**config.mk**
```make
export PLATFORM = asap7
export DESIGN_NAME = axis_pkt_gen
export DESIGN_NICKNAME = d
export VERILOG_FILES = /design/src/rtl/axis_pkg.sv /design/src/rtl/axis_pkt_beat_fmt.sv /design/src/rtl/axis_pkt_gen.sv
export SDC_FILE = /design/constraint.sdc
export NUM_CORES = 1
export LEC_CHECK = 0
export ABC_AREA = 1
export BUFFER_PORTS_ARGS = -buffer_cell BUFx2_ASAP7_75t_R
export CAP_MARGIN = 20
export CORE_ASPECT_RATIO = 1.4
export CORE_MARGIN = 1.5
export CORE_UTILIZATION = 50
export CORNER = BC
export DETAILED_ROUTE_END_ITERATION = 7
export PLACE_DENSITY = 0.77
export SLEW_MARGIN = 20
export SYNTH_ARGS = -nofsm -noshare
export SYNTH_HDL_FRONTEND = slang
export SYNTH_SLANG_ARGS = --single-unit
```
**constraint.sdc**
```tcl
# times in ps, capacitances in fF
create_clock -name m_axis_clk -period 1670 [get_ports m_axis_clk]
set_input_delay 167 -clock m_axis_clk [delete_from_list [all_inputs] [get_ports m_axis_clk]]
set_output_delay 167 -clock m_axis_clk [all_outputs]
set_load 0.5 [all_outputs]
```
**src/rtl/axis_pkg.sv**
```systemverilog
// Shared types and helpers for the AXI4-Stream packet generator.
package axis_pkg;

    typedef enum logic [1:0] {
        IDLE = 2'd0,
        SEND = 2'd1,
        GAP  = 2'd2
    } state_e;

    localparam int unsigned MAX_BW = 128;

    // Tail keep mask: low 'rem' lanes set, or all 'bw' lanes when rem is 0.
    function automatic logic [MAX_BW-1:0] keep_from_rem(input int unsigned rem,
                                                        input int unsigned bw);
        logic [MAX_BW-1:0] m;
        m = '0;
        for (int unsigned i = 0; i < MAX_BW; i++) begin
            if (i < bw && (rem == 0 || i < rem)) m[i] = 1'b1;
        end
        return m;
    endfunction

endpackage

```
**src/rtl/axis_pkt_beat_fmt.sv**
```systemverilog
// Combinational beat formatter: builds tdata/tkeep/tlast for one beat from
// the pattern seed, packet index, byte offset and bytes still to send.
module axis_pkt_beat_fmt
    import axis_pkg::*;
#(
    parameter int DATA_W = 32,
    parameter int LEN_W  = 16
) (
    input  logic [7:0]          seed,
    input  logic [7:0]          pkt_idx,
    input  logic [LEN_W-1:0]    byte_off,
    input  logic [LEN_W-1:0]    rem,
    output logic [DATA_W-1:0]   tdata,
    output logic [DATA_W/8-1:0] tkeep,
    output logic                tlast
);

    localparam int unsigned BW = DATA_W / 8;

    logic [7:0]        base;
    logic [MAX_BW-1:0] mask;

    always_comb begin
        base  = seed + pkt_idx + 8'(byte_off);
        tlast = (rem <= LEN_W'(BW));
        mask  = keep_from_rem(tlast ? (32'(rem) % BW) : 32'd0, BW);
        tkeep = mask[BW-1:0];
        tdata = '0;
        // Lanes past the end of the packet stay zero.
        for (int i = 0; i < int'(BW); i++) begin
            if (tkeep[i]) tdata[8*i +: 8] = base + 8'(i);
        end
    end

endmodule

```
**src/rtl/axis_pkt_gen.sv**
```systemverilog
// AXI4-Stream packet generator: configurable length/count/gap runs with a
// deterministic byte pattern and SOF on tuser[0].
module axis_pkt_gen
    import axis_pkg::*;
#(
    parameter int DATA_W  = 32,
    parameter int DATA_BW = DATA_W / 8,
    parameter int KEEP_W  = DATA_BW,
    parameter int ID_W    = 1,
    parameter int DEST_W  = 1,
    parameter int USER_W  = 1,
    parameter int LEN_W   = 16,
    parameter int CNT_W   = 16,
    parameter int GAP_W   = 8
) (
    input  logic              m_axis_clk,
    input  logic              m_axis_rst_n,
    input  logic              start,
    input  logic              stop,
    input  logic [LEN_W-1:0]  cfg_len,
    input  logic [CNT_W-1:0]  cfg_num_pkts,
    input  logic [GAP_W-1:0]  cfg_gap,
    input  logic [7:0]        cfg_seed,
    input  logic [ID_W-1:0]   cfg_id,
    input  logic [DEST_W-1:0] cfg_dest,
    output logic              busy,
    output logic              done,
    output logic [CNT_W-1:0]  pkt_cnt,
    output logic              m_axis_tvalid,
    input  logic              m_axis_tready,
    output logic [DATA_W-1:0] m_axis_tdata,
    output logic [KEEP_W-1:0] m_axis_tstrb,
    output logic [KEEP_W-1:0] m_axis_tkeep,
    output logic              m_axis_tlast,
    output logic [ID_W-1:0]   m_axis_tid,
    output logic [DEST_W-1:0] m_axis_tdest,
    output logic [USER_W-1:0] m_axis_tuser
);

    state_e             state_q, state_d;
    logic [LEN_W-1:0]   len_q, len_d;
    logic [CNT_W-1:0]   num_q, num_d;
    logic [GAP_W-1:0]   gap_q, gap_d;
    logic [7:0]         seed_q, seed_d;
    logic [ID_W-1:0]    id_q, id_d;
    logic [DEST_W-1:0]  dest_q, dest_d;
    logic [CNT_W-1:0]   pkt_cnt_q, pkt_cnt_d;
    logic [LEN_W-1:0]   off_q, off_d;
    logic [GAP_W-1:0]   gap_cnt_q, gap_cnt_d;
    logic               busy_q, busy_d;
    logic               done_q, done_d;
    logic               tvalid_q, tvalid_d;
    logic [DATA_W-1:0]  tdata_q, tdata_d;
    logic [KEEP_W-1:0]  tkeep_q, tkeep_d;
    logic               tlast_q, tlast_d;
    logic               sof_q, sof_d;

    logic               fire, load, clear;
    logic [CNT_W-1:0]   cnt_inc;
    logic [7:0]         fmt_seed, fmt_pkt;
    logic [LEN_W-1:0]   fmt_off, fmt_len, fmt_rem;
    logic [DATA_W-1:0]  fmt_data;
    logic [KEEP_W-1:0]  fmt_keep;
    logic               fmt_last;

    axis_pkt_beat_fmt #(.DATA_W(DATA_W), .LEN_W(LEN_W)) u_fmt (
        .seed     (fmt_seed),
        .pkt_idx  (fmt_pkt),
        .byte_off (fmt_off),
        .rem      (fmt_rem),
        .tdata    (fmt_data),
        .tkeep    (fmt_keep),
        .tlast    (fmt_last)
    );

    always_comb begin
        state_d   = state_q;
        len_d     = len_q;
        num_d     = num_q;
        gap_d     = gap_q;
        seed_d    = seed_q;
        id_d      = id_q;
        dest_d    = dest_q;
        pkt_cnt_d = pkt_cnt_q;
        off_d     = off_q;
        gap_cnt_d = gap_cnt_q;
        busy_d    = busy_q;
        done_d    = 1'b0;
        tvalid_d  = tvalid_q;
        tdata_d   = tdata_q;
        tkeep_d   = tkeep_q;
        tlast_d   = tlast_q;
        sof_d     = sof_q;

        fire      = tvalid_q & m_axis_tready;
        cnt_inc   = pkt_cnt_q + CNT_W'(1);
        load      = 1'b0;
        clear     = 1'b0;
        fmt_seed  = seed_q;
        fmt_pkt   = 8'(pkt_cnt_q);
        fmt_off   = '0;
        fmt_len   = len_q;

        case (state_q)
            IDLE: begin
                if (start && cfg_len != '0) begin
                    len_d     = cfg_len;
                    num_d     = cfg_num_pkts;
                    gap_d     = cfg_gap;
                    seed_d    = cfg_seed;
                    id_d      = cfg_id;
                    dest_d    = cfg_dest;
                    pkt_cnt_d = '0;
                    off_d     = '0;
                    busy_d    = 1'b1;
                    state_d   = SEND;
                    fmt_seed  = cfg_seed;
                    fmt_pkt   = 8'd0;
                    fmt_len   = cfg_len;
                    load      = 1'b1;
                end
            end
            SEND: begin
                if (fire) begin
                    if (!tlast_q) begin
                        off_d   = off_q + LEN_W'(DATA_BW);
                        fmt_off = off_q + LEN_W'(DATA_BW);
                        load    = 1'b1;
                    end else begin
                        pkt_cnt_d = cnt_inc;
                        off_d     = '0;
                        if ((num_q != '0 && cnt_inc == num_q) || stop) begin
                            state_d = IDLE;
                            busy_d  = 1'b0;
                            done_d  = 1'b1;
                            clear   = 1'b1;
                        end else if (gap_q == '0) begin
                            fmt_pkt = 8'(cnt_inc);
                            load    = 1'b1;
                        end else begin
                            state_d   = GAP;
                            gap_cnt_d = gap_q;
                            clear     = 1'b1;
                        end
                    end
                end
            end
            GAP: begin
                if (stop) begin
                    state_d = IDLE;
                    busy_d  = 1'b0;
                    done_d  = 1'b1;
                end else if (gap_cnt_q == GAP_W'(1)) begin
                    // Load on the last idle cycle so tvalid rises right after it.
                    state_d = SEND;
                    load    = 1'b1;
                end else begin
                    gap_cnt_d = gap_cnt_q - GAP_W'(1);
                end
            end
            default: state_d = IDLE;
        endcase

        fmt_rem = fmt_len - fmt_off;

        if (load) begin
            tvalid_d = 1'b1;
            tdata_d  = fmt_data;
            tkeep_d  = fmt_keep;
            tlast_d  = fmt_last;
            sof_d    = (fmt_off == '0);
        end else if (clear) begin
            tvalid_d = 1'b0;
            tdata_d  = '0;
            tkeep_d  = '0;
            tlast_d  = 1'b0;
            sof_d    = 1'b0;
        end
    end

    always_ff @(posedge m_axis_clk or negedge m_axis_rst_n) begin
        if (!m_axis_rst_n) begin
            state_q   <= IDLE;
            len_q     <= '0;
            num_q     <= '0;
            gap_q     <= '0;
            seed_q    <= '0;
            id_q      <= '0;
            dest_q    <= '0;
            pkt_cnt_q <= '0;
            off_q     <= '0;
            gap_cnt_q <= '0;
            busy_q    <= 1'b0;
            done_q    <= 1'b0;
            tvalid_q  <= 1'b0;
            tdata_q   <= '0;
            tkeep_q   <= '0;
            tlast_q   <= 1'b0;
            sof_q     <= 1'b0;
        end else begin
            state_q   <= state_d;
            len_q     <= len_d;
            num_q     <= num_d;
            gap_q     <= gap_d;
            seed_q    <= seed_d;
            id_q      <= id_d;
            dest_q    <= dest_d;
            pkt_cnt_q <= pkt_cnt_d;
            off_q     <= off_d;
            gap_cnt_q <= gap_cnt_d;
            busy_q    <= busy_d;
            done_q    <= done_d;
            tvalid_q  <= tvalid_d;
            tdata_q   <= tdata_d;
            tkeep_q   <= tkeep_d;
            tlast_q   <= tlast_d;
            sof_q     <= sof_d;
        end
    end

    assign busy          = busy_q;
    assign done          = done_q;
    assign pkt_cnt       = pkt_cnt_q;
    assign m_axis_tvalid = tvalid_q;
    assign m_axis_tdata  = tdata_q;
    assign m_axis_tkeep  = tkeep_q;
    assign m_axis_tstrb  = tkeep_q;
    assign m_axis_tlast  = tlast_q;
    assign m_axis_tid    = id_q;
    assign m_axis_tdest  = dest_q;
    assign m_axis_tuser  = USER_W'(sof_q);

endmodule

```
-- Word-level counts from Yosys, hierarchy flattened
Index checks and enable logic that the tools add are counted.
- flip-flop bits (word level): 133
- input bits: 55
- output and inout port bits: 63
- word-level logic and storage cells: 145
- add/subtract/negate cells: 9
- $lt $le $gt $ge: 5
- equality and inequality tests: 15
- multiplexer cells: 75
- bitwise gates (word level): 1
- reductions and logical operators: 23
- operator list (kind ; number):
    $mux 16 ; 9
    $mux 8 ; 17
    $lt 1x32->1 const A ; 2
    $lt 2x32->1 const A ; 2
    $mux 32 ; 2
    $pmux 16 s2 ; 2
    $logic_not 32->1 ; 1
    $pmux 8 s2 ; 2
    $reduce_bool 16->1 ; 2
    $mux 1 ; 29
    $ne 2x2->1 const B ; 9
    $add 16x1->16 const B ; 1
    $add 16x3->16 const B ; 1
    $add 8x2->8 const B ; 2
    $add 8x8->8 ; 2
    $eq 16x16->1 ; 1
    $le 16x3->1 const B ; 1
    $logic_not 16->1 ; 1
    $mux 2 ; 8
    $sub 16x16->16 ; 1
    $add 8x1->8 const B ; 1
    $eq 8x1->1 const B ; 1
    $logic_not 8->1 ; 1
    $mux 4 ; 2
    19 further kinds ; 28

-- Longest topological paths before layout
Gate-level depths: netlist of the first run.
- depth in word-level cells: 13
- mapped depth: 29

-- Modules after synthesis
Synthesis of the first run repeated with hierarchy kept, for this count alone.
- cells, all modules: 1303
- area, all modules: 159.039 um^2
- modules (own cells, without submodules) (module ; instances ; cells each ; area each (um^2)):
    axis_pkt_gen ; 1 ; 1126 ; 141.339
    axis_pkt_beat_fmt ; 1 ; 177 ; 17.700

-- Worst setup path before layout of the first run
Ideal clock, no wire load.
- path type: input port to flip-flop
- from: input port cfg_len[0]
- to: register tdata_q[16], in the netlist m_axis_tdata[16]
- setup time: 15.8 ps
- arrival: 633.0 ps
- required time: 1654.2 ps
- path slack: 1021.3 ps
- stages on the path: 26
- buffers on the path: 1
- cell sequence: NOR2x1 -> NAND2x2 -> INVx1 -> NAND2x1 -> OAI21x1 -> NOR2x2 -> NOR2x1 -> BUFx2 -> OR4x1 -> FAx1 -> INVx1 -> FAx1 -> FAx1 -> INVx1 -> NOR3x1 -> OAI21x1 -> AOI21x1 -> NAND2x1 -> NOR2x1 -> NAND3x1 -> NOR2x2 -> NAND3x2 -> NOR2x2 -> AOI21x1 -> NAND2x2 -> OAI21x1
- longest elaborated chain between the ends: 12
- elaborated cells on any way between the ends: 23
- those cells by class: add/sub: 4; order compare: 2; mux: 12; reduce/logical: 5
- ends and longest elaborated chain (item ; RTL line ; text):
    start, declared ; axis_pkt_gen.sv:20 ; input logic [LEN_W-1:0] cfg_len,
    $reduce_bool 16->1 ; axis_pkt_gen.sv:106 ; if (start && cfg_len != '0) begin
    $logic_and 1x1->1 ; axis_pkt_gen.sv:106 ;
    $mux 16 ; n/a ;
    $mux 16 ; axis_pkt_gen.sv:104 ; case (state_q)
    $sub 16x16->16 ; axis_pkt_gen.sv:164 ; fmt_rem = fmt_len - fmt_off;
    $le 16x3->1 ; axis_pkt_beat_fmt.sv:25 ; tlast = (rem <= LEN_W'(BW));
    $mux 2 ; axis_pkt_beat_fmt.sv:26 ; mask = keep_from_rem(tlast ? (32'(rem) % BW) : 32'd0, BW);
    $lt 2x32->1 or $logic_not 32->1 (tied branches) ; axis_pkg.sv:18 ; if (i < bw && (rem == 0 || i < rem)) m[i] = 1'b1;
    $logic_or 1x1->1 ; axis_pkg.sv:18 ;
    $mux 1 ; axis_pkg.sv:18 ;
    $mux 8 ; axis_pkt_beat_fmt.sv:31 ; if (tkeep[i]) tdata[8*i +: 8] = base + 8'(i);
    $mux 32 ; axis_pkt_gen.sv:166 ; if (load) begin
    end signal, assigned ; axis_pkt_gen.sv:214 ; tdata_q <= tdata_d;
    end, declared ; axis_pkt_gen.sv:53 ; logic [DATA_W-1:0] tdata_q, tdata_d;
Parallel ways exist; a longest one is shown, timed or not.
A chain may end at the register's enable or synchronous reset.

-- Worst setup path after layout of the first run
- from: input port cfg_len[11]
- to: register tdata_q[21], in the netlist m_axis_tdata[21]
- longest elaborated chain between the ends: 12
- elaborated cells on any way between the ends: 23
- those cells by class: add/sub: 4; order compare: 2; mux: 12; reduce/logical: 5
- ends and longest elaborated chain (item ; RTL line ; text):
    $reduce_bool 16->1 * ; axis_pkt_gen.sv:106 ;
    $logic_and 1x1->1 * ; axis_pkt_gen.sv:106 ;
    $mux 16 * ; n/a ;
    $mux 16 * ; axis_pkt_gen.sv:104 ;
    via fmt_len[0] ; axis_pkt_gen.sv:61 ; logic [LEN_W-1:0] fmt_off, fmt_len, fmt_rem;
    $sub 16x16->16 * ; axis_pkt_gen.sv:164 ;
    $le 16x3->1 ; axis_pkt_beat_fmt.sv:25 ;
    $mux 2 * ; axis_pkt_beat_fmt.sv:26 ;
    $lt 2x32->1 or $logic_not 32->1 (tied branches) ; axis_pkg.sv:18 ;
    $logic_or 1x1->1 * ; axis_pkg.sv:18 ;
    $mux 1 * ; axis_pkg.sv:18 ;
    $mux 8 * ; axis_pkt_beat_fmt.sv:31 ;
    $mux 32 * ; axis_pkt_gen.sv:166 ;
The timed path passes the listed nets; every way through them passes the cells marked *.

==> results.md, run 1 <==
* Status: completed
* TritonCTS buffer count at 17
* Post-synthesis compound-gate area fraction at 0.2067
* Slew Limit Headroom at 0.4727
* Async SR Flop Fraction at 1.000
* Inst Count DP at 1,415
* Ys flop type: DFFASRHQNx1
* Clock Latency Late Sink at 66 ps
* Vias in the first global route at a little over 9,000
* Core Area at ~270 um^2
* Max-cap violations at 0
* PwrDens at about 4800 mW/mm^2
* Share of cells above drive strength 1 at 0.2404
* Remaining antenna violation count after routing at 0
* Worst reg-to-reg setup slack at roughly 1000 ps
* Slew @ Worst Pin at around 170 ps
* Endpoints failing setup at 0
* I/O Buffers at 117
* Synth area leader: DFFASRHQNx1
* Largest net degree at the start of global routing at 57
* Reg2Reg Depth at 23
* Iteration-0 DRC Markers at 210
* DR WL M4 at around 260 um
* Setup TNS Final at 0 ps
* Number of hold buffers added after cts at 0
* Placed inst area at approximately 160 um^2
* Clock Tree Buf Depth at 2
* Total GRT Usage at 0.09188
* Seq/Total Area, Yosys at 0.3576
* Final Critical Period at between 700 and 800 ps
* Fmax at about 1.4 GHz
* Clk_skew at approximately 6.5 ps
* Top cells by count, synth: 166 x INVx1, 132 x DFFASRHQNx1, 115 x NOR2x1
* Count leader, synth: INVx1
* VDD IR max at roughly 0.0015 V
* Reg clk slew, reported paths at between 10 and 15 ps
* CTS root buffer: BUFx4
* Hold Crit Class: flip-flop to flip-flop
* DIE AREA at between 300 and 400 um^2
* CTS tree: done
* Syn Area/Cell at between 0.1 and 0.15 um^2
* M2 Wirelength at around 1000 um
* Nets at about 1,400
* WL/cell at between 2 and 2.5 um
* # IOs at roughly 120
* Post-cts resize count at 0
* Drt pass-1 iters at 4
* CP Launch Type: input pin
* Synth-to-layout area growth at 14.52%
* Initial Util at 0.5107
* Routed wire length at around 2900 um
* Static Leak at between 0.08 and 0.09 uW
* Critical path data arrival time at ~760 ps
* HPWL Detailed at about 2400 um
* Netlist cell types at 43
* Synthesis-stage register bit count at roughly 130
* Fraction of the mapped netlist area in adder cells at 0.01792
* Placer Congestion at approximately 0.56
* Slew Limit Fails at 0
* Max layer used: M5
* Die width at around 17 um
* DRC viols at 0
* Worst Setup End Kind: flip-flop
* DR WL M3 at approximately 1600 um
* Row cnt at a little over 70
* First-pass GRT wire length at approximately 4600 um
* Crit path kind: input pin to flip-flop
* Vias at roughly 9,800
* H-Tree Depth at 4
* Post-synth top area share at 0.3576
* Design area at ~160 um^2
* Postcts setup bufs at 0
* Syn Std Cell Area at about 140 um^2
* Final Core Density at 0.5848
* Clock Sinks at ~130
* GR Overflow Total at 0
* Worst Path Max Fanout at 29
* Vias/cell at 6.744
* Chip Height at roughly 23 um
* Cells after synthesis at between 1,000 and 1,500
* Hold depth at 1
* Top post-synthesis cells by area: DFFASRHQNx1 36%, NOR2x1 7.2%, OAI21x1 5.9%
* Synth Warn # at 1
* Count of final hold-check violations at 0
* Finished Layout Cells at between 1,000 and 1,500
* XOR/XNOR share of the synthesized area at 0.07575
* Diode count at 0
* RSZ-0062 raised after global routing: false
* Final period util at 0.4253
* Post-synthesis simple-gate area fraction at 0.2594
* Critical Path RT at between 1500 and 2000 ps
* Main combinational cell family by area after synthesis: simple AND/OR/NAND/NOR gates
worst paths after layout:
path	startpoint	to
max	cfg_len[11]	m_axis_tdata[21]$_DFFE_PN0P_
min	m_axis_tkeep[3]$_DFFE_PN0P_	m_axis_tkeep[3]$_DFFE_PN0P_
max reg2reg	state_q[1]$_DFFE_PN0P_	m_axis_tdata[21]$_DFFE_PN0P_
min reg2reg	m_axis_tkeep[3]$_DFFE_PN0P_	m_axis_tkeep[3]$_DFFE_PN0P_
max in group asynchronous	m_axis_rst_n	num_q[14]$_DFFE_PN0P_
min in group asynchronous	m_axis_rst_n	m_axis_tdata[28]$_DFFE_PN0P_
report_power, final:
part / switching [uW] / internal (uW) / total, uW
sequential: 32.0 / 169 / 201
clock: 52.7 / 64.8 / 118
combinational: 254 / 197 / 451
flip-flops by register name (all words and copies together), names as in the netlist, 3 cells and up:
| name | flops |
|---|---|
| gap_cnt_q | 8 |
| len_q | 16 |
| off_q | 16 |
| gap_q | 8 |
| m_axis_tdata | 32 |
| seed_q | 8 |
| m_axis_tkeep | 3 |
| pkt_cnt | 16 |
| num_q | 16 |
per-layer routing:
metal,global-route usage,vias up
M6,0,0
M2,0.1876,5426
M4,0.02469,66
M3,0.2100,525
M5,0.02094,0
M1,-,3735
M7,0,-
area by class of cell:
cell class / count / area, um^2
sequential: 132 / 50.04
timing repair buffer: 122 / 9.215
inverter: 178 / 8.048
multi-input combinational: 707 / 78.32
clock inverter: 11 / 0.9477
tie: 132 / 5.774
tap: 144 / 4.199
fill: 1497 / 113.8
clock buffer: 20 / 3.689
worst max-delay path: stages:
cell	delay [ps]
BUFx2	14
NOR2x1	9
NAND2x1	12
NOR2x2	11
AOI21x1	8
BUFx3	36
NAND2x1	82
OAI21x1	23
OR4x1	33
FAx1	17
INVx1	13
FAx1	34
FAx1	46
INVx1	29
NOR3x1	19
OAI21x1	12
AOI21x1	10
NAND2x1	10
NOR2x1	10
NAND3x1	14
NOR2x2	12
NAND3x2	15
NOR2x2	11
AOI21x1	31
NAND2x2	29
OAI21x1	14
through the flow:
stage / setup slack [ps] / hold slack [ps] / power [uW]
after detailed placement: 911.7 / 38.95 / 654.0
after global placement: 917.9 / 38.86 / 650.2
final: 959.7 / 39.24 / 769.5
after global routing: 939.4 / 41.20 / 796.7
after CTS: 973.9 / 39.19 / 771.0
after floorplan: 1021 / 37.07 / 592.7
logic make-up (layout without fill, tap and decap cells):
logic type,Yosys count,in the layout
AO/OA/AOI/OAI,267,267
XOR/XNOR,66,66
other,1,132
flip-flops,132,132
adder cells (fa/ha/maj),13,13
AND/OR/NAND/NOR,361,361
buffers and inverters,222,331
cells in the final DEF, fill, tap and decap left out, types with 4 or more instances in the layout:
cell	count
AOI21x1	48
NOR2x2	12
OAI22x1	4
BUFx3	5
AO221x1	5
AND5x1	4
INVx2	7
XOR2x2	45
DFFASRHQNx1	132
INVx3	9
AO32x1	19
TIEHIx1	132
AND3x1	42
BUFx2	118
NOR3x1	9
NAND3x1	31
INVx5	4
NOR2x1	115
FAx1	11
AND2x2	32
OA22x2	4
AND4x1	9
OA21x2	18
OAI21x1	71
XNOR2x2	20
INVx1	166
NAND2x2	7
AO21x1	88
BUFx10	16
NAND2x1	89
No activity file was read; power rests on OpenSTA's default activity.
==> run 2: changes to the inputs <==
==> constraint.sdc (replaced) <==
# times in ps, capacitances in fF
create_clock -name m_axis_clk -period 730 [get_ports m_axis_clk]
set_input_delay 73 -clock m_axis_clk [delete_from_list [all_inputs] [get_ports m_axis_clk]]
set_output_delay 73 -clock m_axis_clk [all_outputs]
set_load 0.5 [all_outputs]
==> results.md, run 2 (synthesis results as in run 1) <==
* Routed wire length at 2944 um
* CTS tree: done
* Placer Congestion at around 0.57
* Power consumption at 1787 uW
* Post-cts resize count at 0
* Final period util at 0.8845
* Commonest non-fill, non-tap cell in the layout: INVx1
* Slew Limit Fails at 0
* TritonCTS buffer count at 17
* Vias/cell at about 6.7
* DRC viols at 0
* Drt pass-1 iters at 4
* H-Tree Depth at 4
* Status: completed
* Clock Latency Late Sink at 64 ps
* Crit path kind: flip-flop to flip-flop
* Finished Layout Cells at around 1,500
* Diode count at 0
* Row cnt at 72
* Count of final hold-check violations at 0
* Slew Limit Headroom at 0.4746
* Max-cap violations at 0
* Hold Crit Class: input pin to flip-flop
* RSZ-0062 raised after global routing: false
* Chip Height at about 23 um
* Critical path data arrival time at about 690 ps
* Worst Setup End Kind: flip-flop
* Synth-to-layout area growth at 15.45%
* # IOs at 118
* Core Area at 274.0 um^2
* Setup ws final at ~84 ps
* Vias in the first global route at between 9,000 and 10,000
* I/O Buffers at about 120
* Share of cells above drive strength 1 at 0.2433
* Nets at between 1,000 and 1,500
* PwrDens at 11,060 mW/mm^2
* Clk_skew at roughly 4.3 ps
* DIE AREA at between 300 and 400 um^2
* Crit path top cell by count: NOR2x1
* HPWL Detailed at approximately 2400 um
* Critical Path RT at slightly below 800 ps
* Max reg flops at 32
* Remaining antenna violation count after routing at 0
* Worst path slowest cell: DFFASRHQNx1
* WL/cell at 2.029 um
* Worst path max stage delay at 58 ps
* Clock Tree Buf Depth at 2
* Dpl ws at around 92 ps
* Final Core Density at 0.5896
* Fmax at 1.549 GHz
* Largest net degree at the start of global routing at 63
* Postcts setup bufs at 0
* Die width at roughly 17 um
* Inst Count DP at around 1,400
* Final Critical Period at 645.7 ps
* Iteration-0 DRC Markers at 178
* Total GRT Usage at 0.09348
* CTS root buffer: BUFx4
* Static Leak at 0.08376 uW
* CP Launch Type: flip-flop
* VDD IR max at between 0.003 and 0.004 V
* Initial Util at 0.5107
* Most frequent cells in the layout: 166 x INVx1, 132 x DFFASRHQNx1, 132 x TIEHIx1
* GR Overflow Total at 0
* Worst Path Max Fanout at 7
* Number of hold buffers added after cts at 0
* Clock Sinks at 132
* Endpoints failing setup at 0
* First-pass GRT wire length at roughly 4700 um
* Vias at roughly 9,700
* Slew @ Worst Pin at 168.1 ps
* Setup TNS Final at 0 ps
* Reg clk slew, reported paths at approximately 14 ps
run 2: cell count changes in the layout (fill, tap and decap cells not counted), moves of 2 or more:
cell,before,now
BUFx12,0,2
BUFx3,5,7
INVx3,9,6
BUFx8,1,3
INVx5,4,7
BUFx2,118,116
run 2: routing by layer:
metal | track usage | part of all wire | wire [um]
M2 | 0.1861 | 0.33 | 965
M3 | 0.2144 | 0.55 | 1615
M4 | 0.02695 | 0.094 | 276
M5 | 0.02372 | 0.029 | 85
M6 | 0 | 0 | 0
M7 | 0 | 0 | 0
run 2: layout make-up:
cell class                      instances  area [um^2]
Clock buffer                           21        4.126
Clock inverter                         11        1.268
Fill cell                            1456        112.4
Inverter                              178        8.048
Multi-Input combinational cell        707        78.32
Sequential cell                       132        50.04
Tap cell                              144        4.199
Tie cell                              132        5.774
Timing Repair Buffer                  126        9.769
run 2: worst max-delay path: cells and delay by family, from the launching register on:
family / cells / cell delay (ps)
buffers and inverters: 3 / 37
xor gates and xnor gates: 5 / 132
and+or+nand+nor: 13 / 216
AOI/OAI and AO/OA: 6 / 106
adders and majority gates: 2 / 75
DFF: 1 / 58
run 2: worst paths after layout:
| kind | startpoint | end | slack (ps) | cells past startpoint |
|---|---|---|---|---|
| max | pkt_cnt[0]$_DFFE_PN0P_ | m_axis_tdata[15]$_DFFE_PN0P_ | 84 | 29 |
| min | cfg_num_pkts[2] | num_q[2]$_DFFE_PN0P_ | 21 | 2 |
| max reg2reg | pkt_cnt[0]$_DFFE_PN0P_ | m_axis_tdata[15]$_DFFE_PN0P_ | 84 | 29 |
| min reg2reg | busy$_DFFE_PN0P_ | busy$_DFFE_PN0P_ | 39 | 1 |
| max in group asynchronous | m_axis_rst_n | m_axis_tdata[6]$_DFFE_PN0P_ | 602 | 2 |
| min in group asynchronous | m_axis_rst_n | m_axis_tkeep[1]$_DFFE_PN0P_ | 22 | 1 |
run 2: power by group:
group / switching (uW) / internal, uW
Sequential: 71.5 / 386
Clock: 124 / 168
Combinational: 583 / 455
run 2: through the flow:
step                hold WS (ps)  instance area (um^2)
detailed placement         38.56                 156.2
floorplan                  37.07                 145.7
CTS                        19.55                 161.5
finish                     20.85                 161.5
global placement           38.31                 155.6
global route               16.67                 161.5
